`src/rtl/wishbone_timer_pkg.sv`:
```
// Shared definitions for the wishbone machine timer: register offsets
// (word index taken from adr[4:2]), the bus FSM state type and a byte-lane
// merge helper used for sel-qualified writes.
package wishbone_timer_pkg;

  localparam logic [2:0] OFF_MTIME_LO    = 3'd0;
  localparam logic [2:0] OFF_MTIME_HI    = 3'd1;
  localparam logic [2:0] OFF_MTIMECMP_LO = 3'd2;
  localparam logic [2:0] OFF_MTIMECMP_HI = 3'd3;
  localparam logic [2:0] OFF_CTRL        = 3'd4;
  localparam logic [2:0] OFF_PRESCALE    = 3'd5;

  typedef enum logic {
    ST_IDLE = 1'b0,
    ST_ACK  = 1'b1
  } timer_bus_state_t;

  // Replace the bytes of old_v whose sel bit is set with the bytes of new_v.
  function automatic logic [31:0] byte_merge(input logic [31:0] old_v,
                                             input logic [31:0] new_v,
                                             input logic [3:0]  sel);
    logic [31:0] res;
    res = old_v;
    for (int i = 0; i < 4; i++)
      if (sel[i]) res[i*8 +: 8] = new_v[i*8 +: 8];
    return res;
  endfunction

endpackage

```
`src/rtl/wishbone_timer_if.sv`:
```
// Classic single-beat wishbone bus bundle.
//   master drives: cyc, stb, we, adr[31:0], sel[3:0], wdata[31:0]
//   slave drives : rdata[31:0], ack
interface wishbone_if;
  logic        cyc;
  logic        stb;
  logic        we;
  logic [31:0] adr;
  logic [3:0]  sel;
  logic [31:0] wdata;
  logic [31:0] rdata;
  logic        ack;

  modport master (output cyc, stb, we, adr, sel, wdata, input rdata, ack);
  modport slave  (input cyc, stb, we, adr, sel, wdata, output rdata, ack);
endinterface

```
`src/rtl/wishbone_timer_prescaler.sv`:
```
// 16-bit prescale counter for the machine timer.
//   clk, reset : clock, async active-high reset
//   enable     : counter runs while high, held at 0 while low
//   clr        : restart the count (PRESCALE register write)
//   prescale   : terminal count; tick fires once every prescale+1 clocks
//   tick       : single-cycle increment strobe for mtime
module timer_prescaler (
  input  logic        clk,
  input  logic        reset,
  input  logic        enable,
  input  logic        clr,
  input  logic [15:0] prescale,
  output logic        tick
);
  logic [15:0] cnt_q, cnt_d;

  // A PRESCALE write restarts the period, so no tick is issued in that cycle.
  assign tick = enable && !clr && (cnt_q == prescale);

  always_comb begin
    cnt_d = cnt_q + 16'd1;
    if (!enable || clr || tick) cnt_d = 16'd0;
  end

  always_ff @(posedge clk or posedge reset)
    if (reset) cnt_q <= 16'd0;
    else       cnt_q <= cnt_d;
endmodule

```
`src/rtl/wishbone_timer.sv`:
```
// Wishbone-attached RISC-V style machine timer (mtime / mtimecmp).
//   clk, reset   : clock, async active-high reset
//   wishbone_bus : slave port, word registers decoded from adr[4:2]
//   o_timer_irq  : registered irq_en && (mtime >= mtimecmp)
module wishbone_timer
  import wishbone_timer_pkg::*;
#(
  parameter logic [15:0] PRESCALE_RESET = 16'd0,
  parameter logic [63:0] CMP_RESET      = 64'hFFFF_FFFF_FFFF_FFFF
) (
  input  logic       clk,
  input  logic       reset,
  wishbone_if.slave  wishbone_bus,
  output logic       o_timer_irq
);
  timer_bus_state_t state_q, state_d;
  logic [31:0] rdata_q, rdata_d;
  logic [63:0] mtime_q, mtime_d;
  logic [31:0] shadow_q, shadow_d;
  logic [63:0] cmp_q, cmp_d;
  logic [1:0]  ctrl_q, ctrl_d;     // bit0 enable, bit1 irq_en
  logic [15:0] prescale_q, prescale_d;
  logic        irq_q, irq_d;

  logic        access, wr, rd, tick;
  logic [2:0]  off;
  logic [31:0] rd_val;
  logic        unused_adr;

  assign off        = wishbone_bus.adr[4:2];
  assign unused_adr = ^{wishbone_bus.adr[31:5], wishbone_bus.adr[1:0]};
  // Access is committed on the edge that moves IDLE -> ACK.
  assign access = (state_q == ST_IDLE) && wishbone_bus.cyc && wishbone_bus.stb;
  assign wr     = access && wishbone_bus.we;
  assign rd     = access && !wishbone_bus.we;

  timer_prescaler u_prescaler (
    .clk      (clk),
    .reset    (reset),
    .enable   (ctrl_q[0]),
    .clr      (wr && (off == OFF_PRESCALE)),
    .prescale (prescale_q),
    .tick     (tick)
  );

  always_comb begin
    rd_val = 32'd0;
    case (off)
      OFF_MTIME_LO:    rd_val = mtime_q[31:0];
      OFF_MTIME_HI:    rd_val = shadow_q;
      OFF_MTIMECMP_LO: rd_val = cmp_q[31:0];
      OFF_MTIMECMP_HI: rd_val = cmp_q[63:32];
      OFF_CTRL:        rd_val = {30'd0, ctrl_q};
      OFF_PRESCALE:    rd_val = {16'd0, prescale_q};
      default:         rd_val = 32'd0;
    endcase
  end

  always_comb begin
    state_d    = access ? ST_ACK : ST_IDLE;
    rdata_d    = rdata_q;
    shadow_d   = shadow_q;
    cmp_d      = cmp_q;
    ctrl_d     = ctrl_q;
    prescale_d = prescale_q;
    mtime_d    = tick ? mtime_q + 64'd1 : mtime_q;
    irq_d      = ctrl_q[1] && (mtime_q >= cmp_q);

    if (wr) begin
      case (off)
        // Bus write wins over the increment; the untouched half keeps its
        // pre-increment value.
        OFF_MTIME_LO: mtime_d = {mtime_q[63:32],
            byte_merge(mtime_q[31:0], wishbone_bus.wdata, wishbone_bus.sel)};
        OFF_MTIME_HI: mtime_d = {byte_merge(mtime_q[63:32],
            wishbone_bus.wdata, wishbone_bus.sel), mtime_q[31:0]};
        OFF_MTIMECMP_LO: cmp_d[31:0] =
            byte_merge(cmp_q[31:0], wishbone_bus.wdata, wishbone_bus.sel);
        OFF_MTIMECMP_HI: cmp_d[63:32] =
            byte_merge(cmp_q[63:32], wishbone_bus.wdata, wishbone_bus.sel);
        OFF_CTRL:
          if (wishbone_bus.sel[0]) ctrl_d = wishbone_bus.wdata[1:0];
        OFF_PRESCALE: begin
          if (wishbone_bus.sel[0]) prescale_d[7:0]  = wishbone_bus.wdata[7:0];
          if (wishbone_bus.sel[1]) prescale_d[15:8] = wishbone_bus.wdata[15:8];
        end
        default: ;
      endcase
    end

    if (rd) begin
      rdata_d = rd_val;
      // Latch the high word so a LO-then-HI read pair is coherent.
      if (off == OFF_MTIME_LO) shadow_d = mtime_q[63:32];
    end
  end

  always_ff @(posedge clk or posedge reset) begin
    if (reset) begin
      state_q    <= ST_IDLE;
      rdata_q    <= 32'd0;
      mtime_q    <= 64'd0;
      shadow_q   <= 32'd0;
      cmp_q      <= CMP_RESET;
      ctrl_q     <= 2'd0;
      prescale_q <= PRESCALE_RESET;
      irq_q      <= 1'b0;
    end else begin
      state_q    <= state_d;
      rdata_q    <= rdata_d;
      mtime_q    <= mtime_d;
      shadow_q   <= shadow_d;
      cmp_q      <= cmp_d;
      ctrl_q     <= ctrl_d;
      prescale_q <= prescale_d;
      irq_q      <= irq_d;
    end
  end

  assign wishbone_bus.ack   = (state_q == ST_ACK);
  assign wishbone_bus.rdata = rdata_q;
  assign o_timer_irq        = irq_q;
endmodule

```
`src/flat_wrapper.sv`:
```
// flat-port wrapper written by rule: the top's interface ports become plain ports
module wishbone_timer_flat import wishbone_timer_pkg::*;
#(
  parameter logic [15:0] PRESCALE_RESET = 16'd0,
  parameter logic [63:0] CMP_RESET      = 64'hFFFF_FFFF_FFFF_FFFF
)
  (clk, reset, o_timer_irq, wishbone_bus_cyc, wishbone_bus_stb, wishbone_bus_we, wishbone_bus_adr, wishbone_bus_sel, wishbone_bus_wdata, wishbone_bus_rdata, wishbone_bus_ack);
  wishbone_if wishbone_bus_i ();
  input  logic clk;
  input  logic reset;
  output logic o_timer_irq;
  input wire logic [$bits(wishbone_bus_i.cyc)-1:0] wishbone_bus_cyc;
  input wire logic [$bits(wishbone_bus_i.stb)-1:0] wishbone_bus_stb;
  input wire logic [$bits(wishbone_bus_i.we)-1:0] wishbone_bus_we;
  input wire logic [$bits(wishbone_bus_i.adr)-1:0] wishbone_bus_adr;
  input wire logic [$bits(wishbone_bus_i.sel)-1:0] wishbone_bus_sel;
  input wire logic [$bits(wishbone_bus_i.wdata)-1:0] wishbone_bus_wdata;
  output wire logic [$bits(wishbone_bus_i.rdata)-1:0] wishbone_bus_rdata;
  output wire logic [$bits(wishbone_bus_i.ack)-1:0] wishbone_bus_ack;
  assign wishbone_bus_i.cyc = wishbone_bus_cyc;
  assign wishbone_bus_i.stb = wishbone_bus_stb;
  assign wishbone_bus_i.we = wishbone_bus_we;
  assign wishbone_bus_i.adr = wishbone_bus_adr;
  assign wishbone_bus_i.sel = wishbone_bus_sel;
  assign wishbone_bus_i.wdata = wishbone_bus_wdata;
  assign wishbone_bus_rdata = wishbone_bus_i.rdata;
  assign wishbone_bus_ack = wishbone_bus_i.ack;
  wishbone_timer #(.PRESCALE_RESET(PRESCALE_RESET), .CMP_RESET(CMP_RESET)) u_core (.clk(clk), .reset(reset), .wishbone_bus(wishbone_bus_i), .o_timer_irq(o_timer_irq));
endmodule
```
`config.mk`:
```
export PLATFORM = asap7
export DESIGN_NAME = wishbone_timer_flat
export DESIGN_NICKNAME = d
export VERILOG_FILES = /design/src/rtl/wishbone_timer_pkg.sv /design/src/rtl/wishbone_timer_if.sv /design/src/rtl/wishbone_timer_prescaler.sv /design/src/rtl/wishbone_timer.sv /design/src/flat_wrapper.sv
export SDC_FILE = /design/constraint.sdc
export NUM_CORES = 1
export LEC_CHECK = 0
export BUFFER_PORTS_ARGS = -buffer_cell BUFx4_ASAP7_75t_R
export CAP_MARGIN = 20
export CORE_ASPECT_RATIO = 1.5
export CORE_MARGIN = 0.75
export CORE_UTILIZATION = 62
export CORNER = BC
export DETAILED_ROUTE_END_ITERATION = 8
export PLACE_DENSITY = 0.86
export SLEW_MARGIN = 20
export SYNTH_ARGS = -nofsm -noshare
export SYNTH_HDL_FRONTEND = slang
export SYNTH_SLANG_ARGS = --single-unit
export TNS_END_PERCENT = 1
```
`constraint.sdc`:
```
# times in ps, capacitances in fF
create_clock -name clk -period 1140 [get_ports clk]
set_input_delay 228 -clock clk [delete_from_list [all_inputs] [get_ports clk]]
set_output_delay 228 -clock clk [all_outputs]
set_load 1 [all_outputs]
```
## Word-level counts from Yosys, hierarchy flattened

Index checks and enable logic that the tools add are counted.

| cells by class | value |
|---|---|
| add/subtract/negate cells | 2 |
| magnitude comparators | 1 |
| equal/unequal tests | 16 |
| mux-type cells | 10 |
| bitwise gates (word level) | 1 |
| reductions and logical operators | 34 |

Operators with widths:

| operator | count |
|---|---|
| 32-bit one-hot mux with 6 select lines | 1 |
| 64-bit 2-to-1 mux | 2 |
| 64-bit one-hot mux with 2 select lines | 1 |
| 64-bit by 1-bit adder with 64-bit output, second input constant | 1 |
| 64-bit >= comparator | 1 |
| 3-bit AND reduction | 11 |
| 8-bit 2-to-1 mux | 4 |
| 3-bit != test, second input constant | 8 |
| 2-bit AND reduction | 9 |
| 16-bit by 1-bit adder with 16-bit output, second input constant | 1 |
| 16-bit == test | 1 |
| 16-bit 2-to-1 mux | 1 |
| 1-bit logical AND | 8 |
| 3-bit by 2-bit == test with 1-bit output, second input constant | 2 |
| 3-bit == test, second input constant | 2 |
| 2-bit != test, second input constant | 2 |
| 3-bit by 1-bit == test with 1-bit output, second input constant | 1 |
| 1-bit logical NOT | 3 |
| 3-bit logical NOT | 1 |
| 1-bit logical OR | 2 |
| 1-bit 2-to-1 mux | 1 |
| 1-bit NOT | 1 |

| storage, ports and cells | value |
|---|---|
| register bits after elaboration | 228 |
| word-level logic and storage cells | 88 |

## Longest topological paths before layout

Gate-level depths: netlist of run 1.

| logic depth | value |
|---|---|
| depth in word-level cells | 11 |
| mapped depth | 10 |

## By module

From an unflattened synthesis of run 1, not the netlist that was laid out.

| unflattened totals | value |
|---|---|
| cell total of the unflattened synthesis | 1455 |
| area total of the unflattened synthesis | 205.039 um^2 |

By module, submodules not included:

| module | instances | cells an instance | area each (um^2) |
|---|---|---|---|
| wishbone_timer | 1 | 1361 | 189.934 |
| timer_prescaler | 1 | 94 | 15.105 |

## Worst setup path after synthesis of run 1

Ideal clock, no wire load.

| path | value |
|---|---|
| path type | input port to flip-flop |
| start | input wishbone_bus_adr[4] |
| end | register u_core.mtime_q[32] |
| setup time | 5.9 ps |
| arrival time | 455.7 ps |
| required time | 1134.1 ps |
| setup slack | 678.3 ps |
| stages | 9 |
| buffers on the path | 2 |
| cells stage by stage | BUFx2 AND4x1 OR3x1 OR4x2 OR4x1 BUFx6f OR3x2 AO221x1 OA211x2 |

| on the way | value |
|---|---|
| cells in the longest elaborated chain, start to end | 8 |
| elaborated cells between the ends (all ways) | 13 |
| classes of those cells | 4 x eq/ne; 3 x mux; 6 x reduce/logical |

RTL lines:

| element | line | text |
|---|---|---|
| from (decl) | flat_wrapper.sv:15 | `input wire logic [$bits(wishbone_bus_i.adr)-1:0] wishbone_bus_adr;` |
| 3-bit == test | wishbone_timer.sv:41 | `.clr (wr && (off == OFF_PRESCALE)),` |
| 1-bit logical AND | wishbone_timer.sv:41 |  |
| 1-bit logical NOT | wishbone_timer_prescaler.sv:18 | `assign tick = enable && !clr && (cnt_q == prescale);` |
| 1-bit logical AND (2 in a row) | wishbone_timer_prescaler.sv:18 |  |
| 64-bit 2-to-1 mux | wishbone_timer.sv:66 | `mtime_d = tick ? mtime_q + 64'd1 : mtime_q;` |
| 64-bit one-hot mux with 2 select lines | wishbone_timer.sv:70 | `case (off)` |
| 64-bit 2-to-1 mux | wishbone_timer.sv:69 | `if (wr) begin` |
| to (signal assigned) | wishbone_timer.sv:111 | `mtime_q <= mtime_d;` |
| to (decl) | wishbone_timer.sv:18 | `logic [63:0] mtime_q, mtime_d;` |

Several ways; a longest one is shown, not always the timed one.
A chain may end at the register's enable or synchronous reset.

## Final worst setup path of run 1

| path | value |
|---|---|
| start | input wishbone_bus_adr[4] |
| end | register u_core.mtime_q[29] |

The elaborated chain is that of the path after synthesis.

==> results of run 1 <==
==> how the worst max path moves through the flow <==
stage                              from                        endpoint  slack, ps  depth (start not counted)
floorplan                         reset     u_core.cmp_q[0]$_DFFE_PP1P_        250                          1
global placement    wishbone_bus_adr[4]  u_core.mtime_q[29]$_DFFE_PP0P_        494                          9
detailed placement  wishbone_bus_adr[4]  u_core.mtime_q[23]$_DFFE_PP0P_        488                          9
CTS                 wishbone_bus_adr[4]  u_core.mtime_q[23]$_DFFE_PP0P_        548                          9
global route        wishbone_bus_adr[4]  u_core.mtime_q[29]$_DFFE_PP0P_        529                          9
finish              wishbone_bus_adr[4]  u_core.mtime_q[29]$_DFFE_PP0P_        534                          9
==> cells in the mapped netlist, types with 3 or more instances <==
master / instances
AOI221x1: 3
AOI21x1: 32
INVx1: 153
DFFASRHQNx1: 228
AOI22x1: 11
OR2x2: 22
OR5x1: 13
OA221x2: 3
OAI22x1: 42
OR4x1: 34
AND4x1: 19
AND3x1: 56
AO22x1: 48
AO221x1: 22
OA222x2: 17
AND5x1: 4
OAI21x1: 24
OR3x1: 64
XOR2x2: 27
BUFx2: 87
AO21x1: 75
OA21x2: 163
OA22x2: 18
NOR3x1: 5
AND2x2: 25
MAJx2: 6
AO32x1: 32
XNOR2x2: 16
NAND2x1: 143
OR4x2: 3
OA211x2: 16
AOI211x1: 4
NOR2x1: 22
==> layout by cell type (no fill, tap or decap), types with 34 or more instances in the layout <==
master / count
BUFx4: 77
AO21x1: 75
OAI22x1: 42
OR4x1: 34
TIEHIx1: 228
OR3x1: 64
OA21x2: 163
AO22x1: 48
DFFASRHQNx1: 228
NAND2x1: 142
AND3x1: 56
INVx1: 152
==> state kept, by name (all words and copies together), names as in the netlist <==
| signal | flops |
|---|---|
| u_core.wishbone_bus.rdata | 32 |
| u_core.prescale_q | 16 |
| u_core.cmp_q | 64 |
| u_core.o_timer_irq | 1 |
| u_core.u_prescaler.cnt_q | 16 |
| u_core.ctrl_q | 2 |
| u_core.shadow_q | 32 |
| u_core.wishbone_bus.ack | 1 |
| u_core.mtime_q | 64 |
==> power groups by stage <==
stage	Sequential, mW	Clock, mW	Combinational [mW]
after floorplan	0.388	0	0.201
after global placement	0.398	0	0.236
after detailed placement	0.399	0	0.239
after CTS	0.393	0.216	0.240
after global routing	0.397	0.223	0.252
final	0.395	0.217	0.243
==> stage by stage <==
step                worst slack [ps]  instances  utilization [%]  power (mW)
floorplan                        250       1681                -       0.589
CTS                              548       1859             69.3       0.849
global placement                 494       1839             67.9       0.634
finish                           534       1863             69.6       0.855
global route                     529       1863             69.6       0.872
detailed placement               488       1839             67.9       0.639
==> per-layer routing <==
metal  global-route usage, %  share of wire (%)
M2                      32.4                 27
M3                      37.2                 57
M4                      1.59                 12
M5                      3.78                3.8
M6                         0                  0
M7                     0.201               0.14
==> cell type report <==
cell class	instances	area [um2]	share of cell area (%)
clock buffers	17	4.45	1.94
clock inverters	3	0.277	0.121
inverters	153	6.72	2.93
multi-input cells	983	108	46.8
flip-flops and latches	228	86.4	37.6
well taps	164	4.78	2.08
tie cells	228	9.97	4.34
repair buffers	87	9.43	4.11
==> kinds of logic (layout without fill, tap and decap cells) <==
kind of cell | Yosys count | count (layout) | share of synthesized area [%]
AOI/OAI and AO/OA | 517 | 517 | 29.6
and+or+nand+nor | 416 | 416 | 18.5
buffers and inverters | 242 | 260 | 6.40
DFF | 228 | 228 | 41.7
xor gates and xnor gates | 44 | 44 | 3.41
adders and majority gates | 6 | 6 | 0.380
other | 1 | 228 | 0.0211
==> results.json, run 1 <==
{
  "grt_pass1_wl_um": 7730,
  "cts_made_buffers": 13,
  "layout-drive-gt1-share_pct": 25.7,
  "wire_per_inst_um": 2.75,
  "vias_per_cell": 8.67,
  "final_nets": 1767,
  "synthTopCellsByArea": "DFFASRHQNx1, OA21x2, NAND2x1, INVx1, AO21x1",
  "peakVddDrop_mv": 2.03,
  "postCtsSetupRepairBufs": 0,
  "synth_top_area_share_pct": 41.7,
  "ant_nets": 0,
  "hold_ws_ps": 39.2,
  "drt_wl_total_um": 5130,
  "timing.fmax_ghz": 1.65,
  "worstPathArrival_ps": 650,
  "yosys.area.top_type": "DFFASRHQNx1",
  "finalHoldViolations": 0,
  "place_congestion": 0.648,
  "ys_warn_count": 1,
  "die_w_um": 16.4,
  "p_per_area_nw_per_um2": 3720,
  "rr_startpoint": "u_core.wishbone_bus.ack$_DFF_PP0_",
  "overflow": 0,
  "ys_ff_latch": 228,
  "min_period_ps": 606,
  "numClockSinks": 228,
  "port_buffers": 77,
  "skew_ps": 8.07,
  "hold_buffers": 0,
  "grt_pass1_vias": 14400,
  "finalInstanceArea_um2": 230,
  "worstHoldPathType": "reg -> reg",
  "m4_length_um": 636,
  "status": "finished, final reports clean",
  "rsz0062_at_grt": "no",
  "slew_headroom_pct": 31.9,
  "clock-root-buffer": "BUFx8",
  "comb_power_share_pct": 28.4,
  "initial_core_util_pct": 62.8,
  "grt_max_degree": 101,
  "cts_tree": "done",
  "wirelength_m2_um": 1360,
  "p_seq_share_pct": 46.2,
  "power.switching_mw": 0.288,
  "clk_pin_slew_ps": 17,
  "p_leak_nw": 122,
  "critical_path.slowest_cell": "OR3x1",
  "synth.distinct_cells": 45,
  "vias": 16200,
  "track_usage_pct": 15.6,
  "place_area_um2": 224,
  "dp_hpwl_um": 3650,
  "area_growth_syn_to_layout_pct": 10.8,
  "synth_area_per_cell_um2": 0.143,
  "diodes": 0,
  "cts.path.max_buffers": 3,
  "synthesis.area_um2": 207,
  "ios": 107,
  "setup_viol": 0,
  "async_reset_ff_share_pct": 100,
  "path_buf_inv": 3,
  "cp_max_fo": 46,
  "cp_cell_sequence": "BUFx4, OR3x1, INVx1, NAND2x1, BUFx3, AND2x2, AND4x1, AO32x1, AO21x1",
  "clockPowerShare_pct": 25.4,
  "clk_latency_ps": 65,
  "drtIter0Drc": 442,
  "required_ps": 1184,
  "path_class": "in -> reg",
  "row_count": 82,
  "dr.pass1.iters": 4,
  "critical-path-max-stage-delay_ps": 94,
  "sw_frac_of_total_pct": 33.7,
  "drv_cap": 0,
  "crit_family": "simple AND/OR/NAND/NOR gates",
  "postCtsResizedCells": 0,
  "end_kind": "flop",
  "fin_crit_sh_pct": 53.1,
  "core_area_um2": 330,
  "r2r_cells": 6,
  "r2r_slack_ps": 761,
  "ys.flop_type": "DFFASRHQNx1",
  "die-area_um2": 392,
  "syn_inst": 1454,
  "worst_r2r_endpoint": "u_core.mtime_q[19]$_DFFE_PP0P_",
  "hold_path_depth": 1,
  "setup_tns_ps": 0,
  "slew_violations": 0,
  "htree_levels": 1,
  "critPathLaunchType": "input pin",
  "synth_seq_area_share_pct": 41.7,
  "min_to": "u_core.wishbone_bus.rdata[14]$_DFFE_PP0P_",
  "wl_m3_um": 2920,
  "p_int_mw": 0.567,
  "drcViolationCount": 0,
  "fill_cells": 1763,
  "tightest_slew_ps": 218,
  "die_h_um": 23.9,
  "holdCritStartpoint": "u_core.wishbone_bus.rdata[14]$_DFFE_PP0P_"
}
Power figures use the tool's default switching activity.
==> run 2: changes to the inputs <==
- clock period: 1140 -> 560 ps (I/O delays scaled with it)
==> run 2 against run 1 <==
Effect of this change: power grew 100%; die area is the same; global-route usage is essentially flat; flip-flop and latch count is the same; sequential share of layout area is essentially flat; critical endpoint is now u_core.mtime_q[60]$_DFFE_PP0P_.
==> results.json, run 2 (synthesis results as in run 1) <==
{
  "status": "finished, final reports clean",
  "worstPathArrival_ps": 430,
  "slew_headroom_pct": 34.2,
  "mostFrequentLayoutCells": "DFFASRHQNx1, TIEHIx1, OA21x2",
  "drcViolationCount": 0,
  "numClockSinks": 228,
  "grt_pass1_wl_um": 7750,
  "die_w_um": 16.4,
  "fill_cells": 1712,
  "die-area_um2": 392,
  "final_nets": 1773,
  "htree_levels": 1,
  "postCtsResizedCells": 0,
  "area_growth_syn_to_layout_pct": 10.8,
  "rsz0062_at_grt": "no",
  "drtIter0Drc": 398,
  "setup_viol": 0,
  "worstHoldPathType": "reg -> reg",
  "cts_made_buffers": 13,
  "top_regs": "u_core.cmp_q (64), u_core.mtime_q (64)",
  "hold_buffers": 0,
  "port_buffers": 77,
  "layout-drive-gt1-share_pct": 26.0,
  "fin_crit_sh_pct": 68.6,
  "slew_violations": 0,
  "clock-root-buffer": "BUFx8",
  "holdCritStartpoint": "u_core.wishbone_bus.rdata[3]$_DFFE_PP0P_",
  "diodes": 0,
  "clk_latency_ps": 63,
  "rr_startpoint": "u_core.wishbone_bus.ack$_DFF_PP0_",
  "vias": 16000,
  "end_kind": "flop",
  "peakVddDrop_mv": 4.71,
  "finalHoldViolations": 0,
  "postCtsSetupRepairBufs": 0,
  "p_leak_nw": 121,
  "worst_r2r_endpoint": "u_core.mtime_q[60]$_DFFE_PP0P_",
  "regArea_um2": 86.4,
  "row_count": 82,
  "dp_hpwl_um": 3670,
  "p_per_area_nw_per_um2": 7540,
  "die_h_um": 23.9,
  "critPathLaunchType": "input pin",
  "cts.path.max_buffers": 3,
  "cts_tree": "done",
  "critical_path.slowest_cell": "AND3x1",
  "core_area_um2": 330,
  "track_usage_pct": 15.6,
  "overflow": 0,
  "skew_ps": 5.74,
  "grt_pass1_vias": 14200,
  "drt_wl_total_um": 5120,
  "critical-path-max-stage-delay_ps": 64,
  "setup_tns_ps": 0,
  "timing.fmax_ghz": 2.60,
  "multi_input_area_um2": 108,
  "place_congestion": 0.630,
  "ant_nets": 0,
  "min_to": "u_core.wishbone_bus.rdata[3]$_DFFE_PP0P_",
  "required_ps": 606,
  "grt_max_degree": 108,
  "min_period_ps": 384,
  "wire_per_inst_um": 2.74,
  "path_class": "in -> reg",
  "final_core_util_pct": 69.6,
  "clk_pin_slew_ps": 14,
  "tightest_slew_ps": 211,
  "r2r_cells": 8,
  "cp_cell_sequence": "BUFx4, AND4x1, AND4x1, NOR2x1, AND5x1, AND3x1, AND4x1, AO32x1, AO22x1",
  "hold_path_depth": 1,
  "r2r_slack_ps": 194,
  "initial_core_util_pct": 62.8,
  "cp_max_fo": 15,
  "dr.pass1.iters": 4,
  "ios": 107,
  "vias_per_cell": 8.55,
  "drv_cap": 0,
  "cp_common_cell": "AND4x1"
}
run 2: cell types whose count changed in the layout (fill, tap and decap cells not counted), sizes merged:
cell | before | now
BUF | 104 | 111
run 2: per-layer routing:
| layer | share of wire (%) | routed length [um] | vias up | global-route usage [%] |
|---|---|---|---|---|
| M6 | 0 | 0 | 0 | 0 |
| M7 | 0 | 0 | - | 0 |
| M3 | 55 | 2830 | 1462 | 35.9 |
| M1 | - | - | 5530 | - |
| M4 | 12 | 614 | 181 | 1.67 |
| M5 | 4.7 | 241 | 2 | 5.04 |
| M2 | 28 | 1430 | 8815 | 33.1 |
run 2: cell type report:
cell class | count | area share, %
clock buffers | 18 | 1.92
multi-input cells | 983 | 46.8
inverters | 153 | 2.94
repair buffers | 93 | 4.16
well taps | 164 | 2.08
flip-flops and latches | 228 | 37.6
clock inverters | 3 | 0.108
tie cells | 228 | 4.34
run 2: worst max-delay path, delay by kind of cell:
kind                   cells  cell delay, ps
AND/OR/NAND/NOR            6             251
buffers and inverters      1              16
AO/OA/AOI/OAI              2              36
run 2: stage by stage:
| stage | total power, mW | std cells | area, um2 | setup WS, ps | hold WS, ps |
|---|---|---|---|---|---|
| finish | 1.73 | 1870 | 230 | 176 | 39.4 |
| global route | 1.77 | 1870 | 230 | 178 | 40.7 |
| CTS | 1.72 | 1869 | 229 | 189 | 40.0 |
| detailed placement | 1.30 | 1848 | 225 | 126 | 39.8 |
| global placement | 1.29 | 1848 | 225 | 129 | 39.4 |
| floorplan | 1.19 | 1681 | 217 | 113 | 38.1 |
run 2: worst max-delay path by stage:
stage / start / endpoint / slack [ps] / depth (start not counted)
after global routing: wishbone_bus_cyc / u_core.mtime_q[60]$_DFFE_PP0P_ / 178 / 9
after CTS: wishbone_bus_cyc / u_core.mtime_q[60]$_DFFE_PP0P_ / 189 / 9
final: wishbone_bus_cyc / u_core.mtime_q[60]$_DFFE_PP0P_ / 176 / 9
after detailed placement: wishbone_bus_cyc / u_core.mtime_q[60]$_DFFE_PP0P_ / 126 / 9
after global placement: wishbone_bus_cyc / u_core.mtime_q[60]$_DFFE_PP0P_ / 129 / 9
after floorplan: reset / u_core.cmp_q[0]$_DFFE_PP1P_ / 113 / 1
run 2: where the power goes:
part	switching (mW)	internal (mW)
Sequential	0.142	0.660
Clock	0.216	0.219
Combinational	0.224	0.269
==> run 3: changes to the inputs <==
- clock period: 560 -> 380 ps (I/O delays scaled with it)
==> run 3 against run 2 <==
Effect of this change: via count is 1.3% higher; setup slack worse by 130 ps; combinational power up 48%; sequential share of layout area fell by 0.17 points; critical path type is now reg -> reg; critical endpoint unchanged.
==> results.json, run 3 (synthesis results as in run 1) <==
{
  "grt_max_degree": 70,
  "worstPathArrival_ps": 379,
  "postCtsSetupRepairBufs": 0,
  "track_usage_pct": 15.7,
  "cp_cell_sequence": "OR4x1, OR4x1, OR4x1, NOR3x1, AND3x1, AND4x1, AO32x1, AO22x1",
  "multi_input_area_um2": 108,
  "dr.pass1.iters": 4,
  "die-area_um2": 392,
  "regArea_um2": 86.4,
  "dp_hpwl_um": 3800,
  "peakVddDrop_mv": 5.43,
  "min_period_ps": 331,
  "status": "finished, final reports clean",
  "ant_nets": 0,
  "worstHoldPathType": "in -> reg",
  "grt_pass1_wl_um": 7810,
  "cts_tree": "done",
  "mostFrequentLayoutCells": "DFFASRHQNx1, TIEHIx1, OA21x2",
  "htree_levels": 1,
  "end_kind": "flop",
  "die_w_um": 16.4,
  "layout-drive-gt1-share_pct": 26.4,
  "drcViolationCount": 0,
  "area_growth_syn_to_layout_pct": 11.3,
  "required_ps": 428,
  "fin_crit_sh_pct": 87.2,
  "grt_pass1_vias": 14400,
  "wire_per_inst_um": 2.73,
  "overflow": 0,
  "setup_tns_ps": 0,
  "critPathLaunchType": "flop",
  "path_buf_inv": 0,
  "tightest_slew_ps": 150,
  "slew_headroom_pct": 53.0,
  "instances_no_fill": 1879,
  "p_per_area_nw_per_um2": 11100,
  "skew_ps": 5.40,
  "row_count": 82,
  "crit_family": "simple AND/OR/NAND/NOR gates",
  "slew_violations": 0,
  "final_nets": 1782,
  "drv_cap": 0,
  "postCtsResizedCells": 0,
  "die_h_um": 23.9,
  "ios": 107,
  "finalHoldViolations": 0,
  "hold_ws_ps": 31.9,
  "setup_viol": 0,
  "dpl.cell_count": 1858,
  "cp_common_cell": "OR4x1",
  "top_regs": "u_core.cmp_q (64), u_core.mtime_q (64)",
  "clk_pin_slew_ps": 15,
  "cts.path.max_buffers": 3,
  "diodes": 0,
  "critical_path.slowest_cell": "DFFASRHQNx1",
  "path_class": "reg -> reg",
  "cp_max_fo": 15,
  "clock-root-buffer": "BUFx8",
  "core_area_um2": 330,
  "critical-path-max-stage-delay_ps": 57,
  "cts_made_buffers": 13,
  "rsz0062_at_grt": "no",
  "place_congestion": 0.645,
  "initial_core_util_pct": 62.8,
  "drt_wl_total_um": 5130,
  "vias_per_cell": 8.62,
  "numClockSinks": 228,
  "timing.fmax_ghz": 3.02,
  "clk_latency_ps": 63,
  "vias": 16200,
  "port_buffers": 77,
  "drtIter0Drc": 575,
  "fill_cells": 1747,
  "p_leak_nw": 122,
  "hold_buffers": 0
}
-- run 3: cell types whose count changed in the layout (fill, tap and decap cells not counted), sizes merged --
cell     delta
INV         -2
BUF        +10
CKINVDC     +1
-- run 3: layout make-up --
cell class                      count  share of cell area (%)
Tie cell                          228                    4.32
Multi-Input combinational cell    983                    46.6
Clock buffer                       19                    1.96
Timing Repair Buffer              102                    4.48
Inverter                          153                    2.93
Clock inverter                      2                   0.171
Tap cell                          164                    2.07
Sequential cell                   228                    37.5
-- run 3: path summary, 6_finish.rpt --
check | endpoint | from | slack, ps | cells after the start
max | u_core.mtime_q[60]$_DFFE_PP0P_ | u_core.mtime_q[17]$_DFFE_PP0P_ | 49 | 8
min | u_core.wishbone_bus.ack$_DFF_PP0_ | wishbone_bus_stb | 32 | 2
max reg2reg | u_core.mtime_q[60]$_DFFE_PP0P_ | u_core.mtime_q[17]$_DFFE_PP0P_ | 49 | 8
min reg2reg | u_core.wishbone_bus.rdata[12]$_DFFE_PP0P_ | u_core.wishbone_bus.rdata[12]$_DFFE_PP0P_ | 39 | 1
max in group asynchronous | u_core.cmp_q[57]$_DFFE_PP1P_ | reset | 224 | 3
min in group asynchronous | u_core.wishbone_bus.rdata[15]$_DFFE_PP0P_ | reset | 32 | 2
-- run 3: through the flow --
stage               worst slack (ps)  power [mW]  cell area [um2]  util (%)
floorplan                       70.3        1.76              217         -
global placement                30.0        1.90              226      68.4
detailed placement              28.0        1.91              226      68.4
CTS                             53.2        2.55              231      69.9
global route                    43.5        2.62              231      69.9
finish                          48.5        2.56              231      69.9
-- run 3: power by group --
group | switching, mW | total (mW) | internal (mW)
Clock | 0.321 | 0.652 | 0.331
Combinational | 0.333 | 0.730 | 0.397
Sequential | 0.208 | 1.18 | 0.973
-- run 3: metal layers --
layer	track usage [%]	vias up	wire length, um
M7	0	-	3
M2	32.6	9017	1400
M4	1.86	162	608
M1	-	5548	-
M6	0	2	0
M3	37.2	1468	2920
M5	4.20	4	198
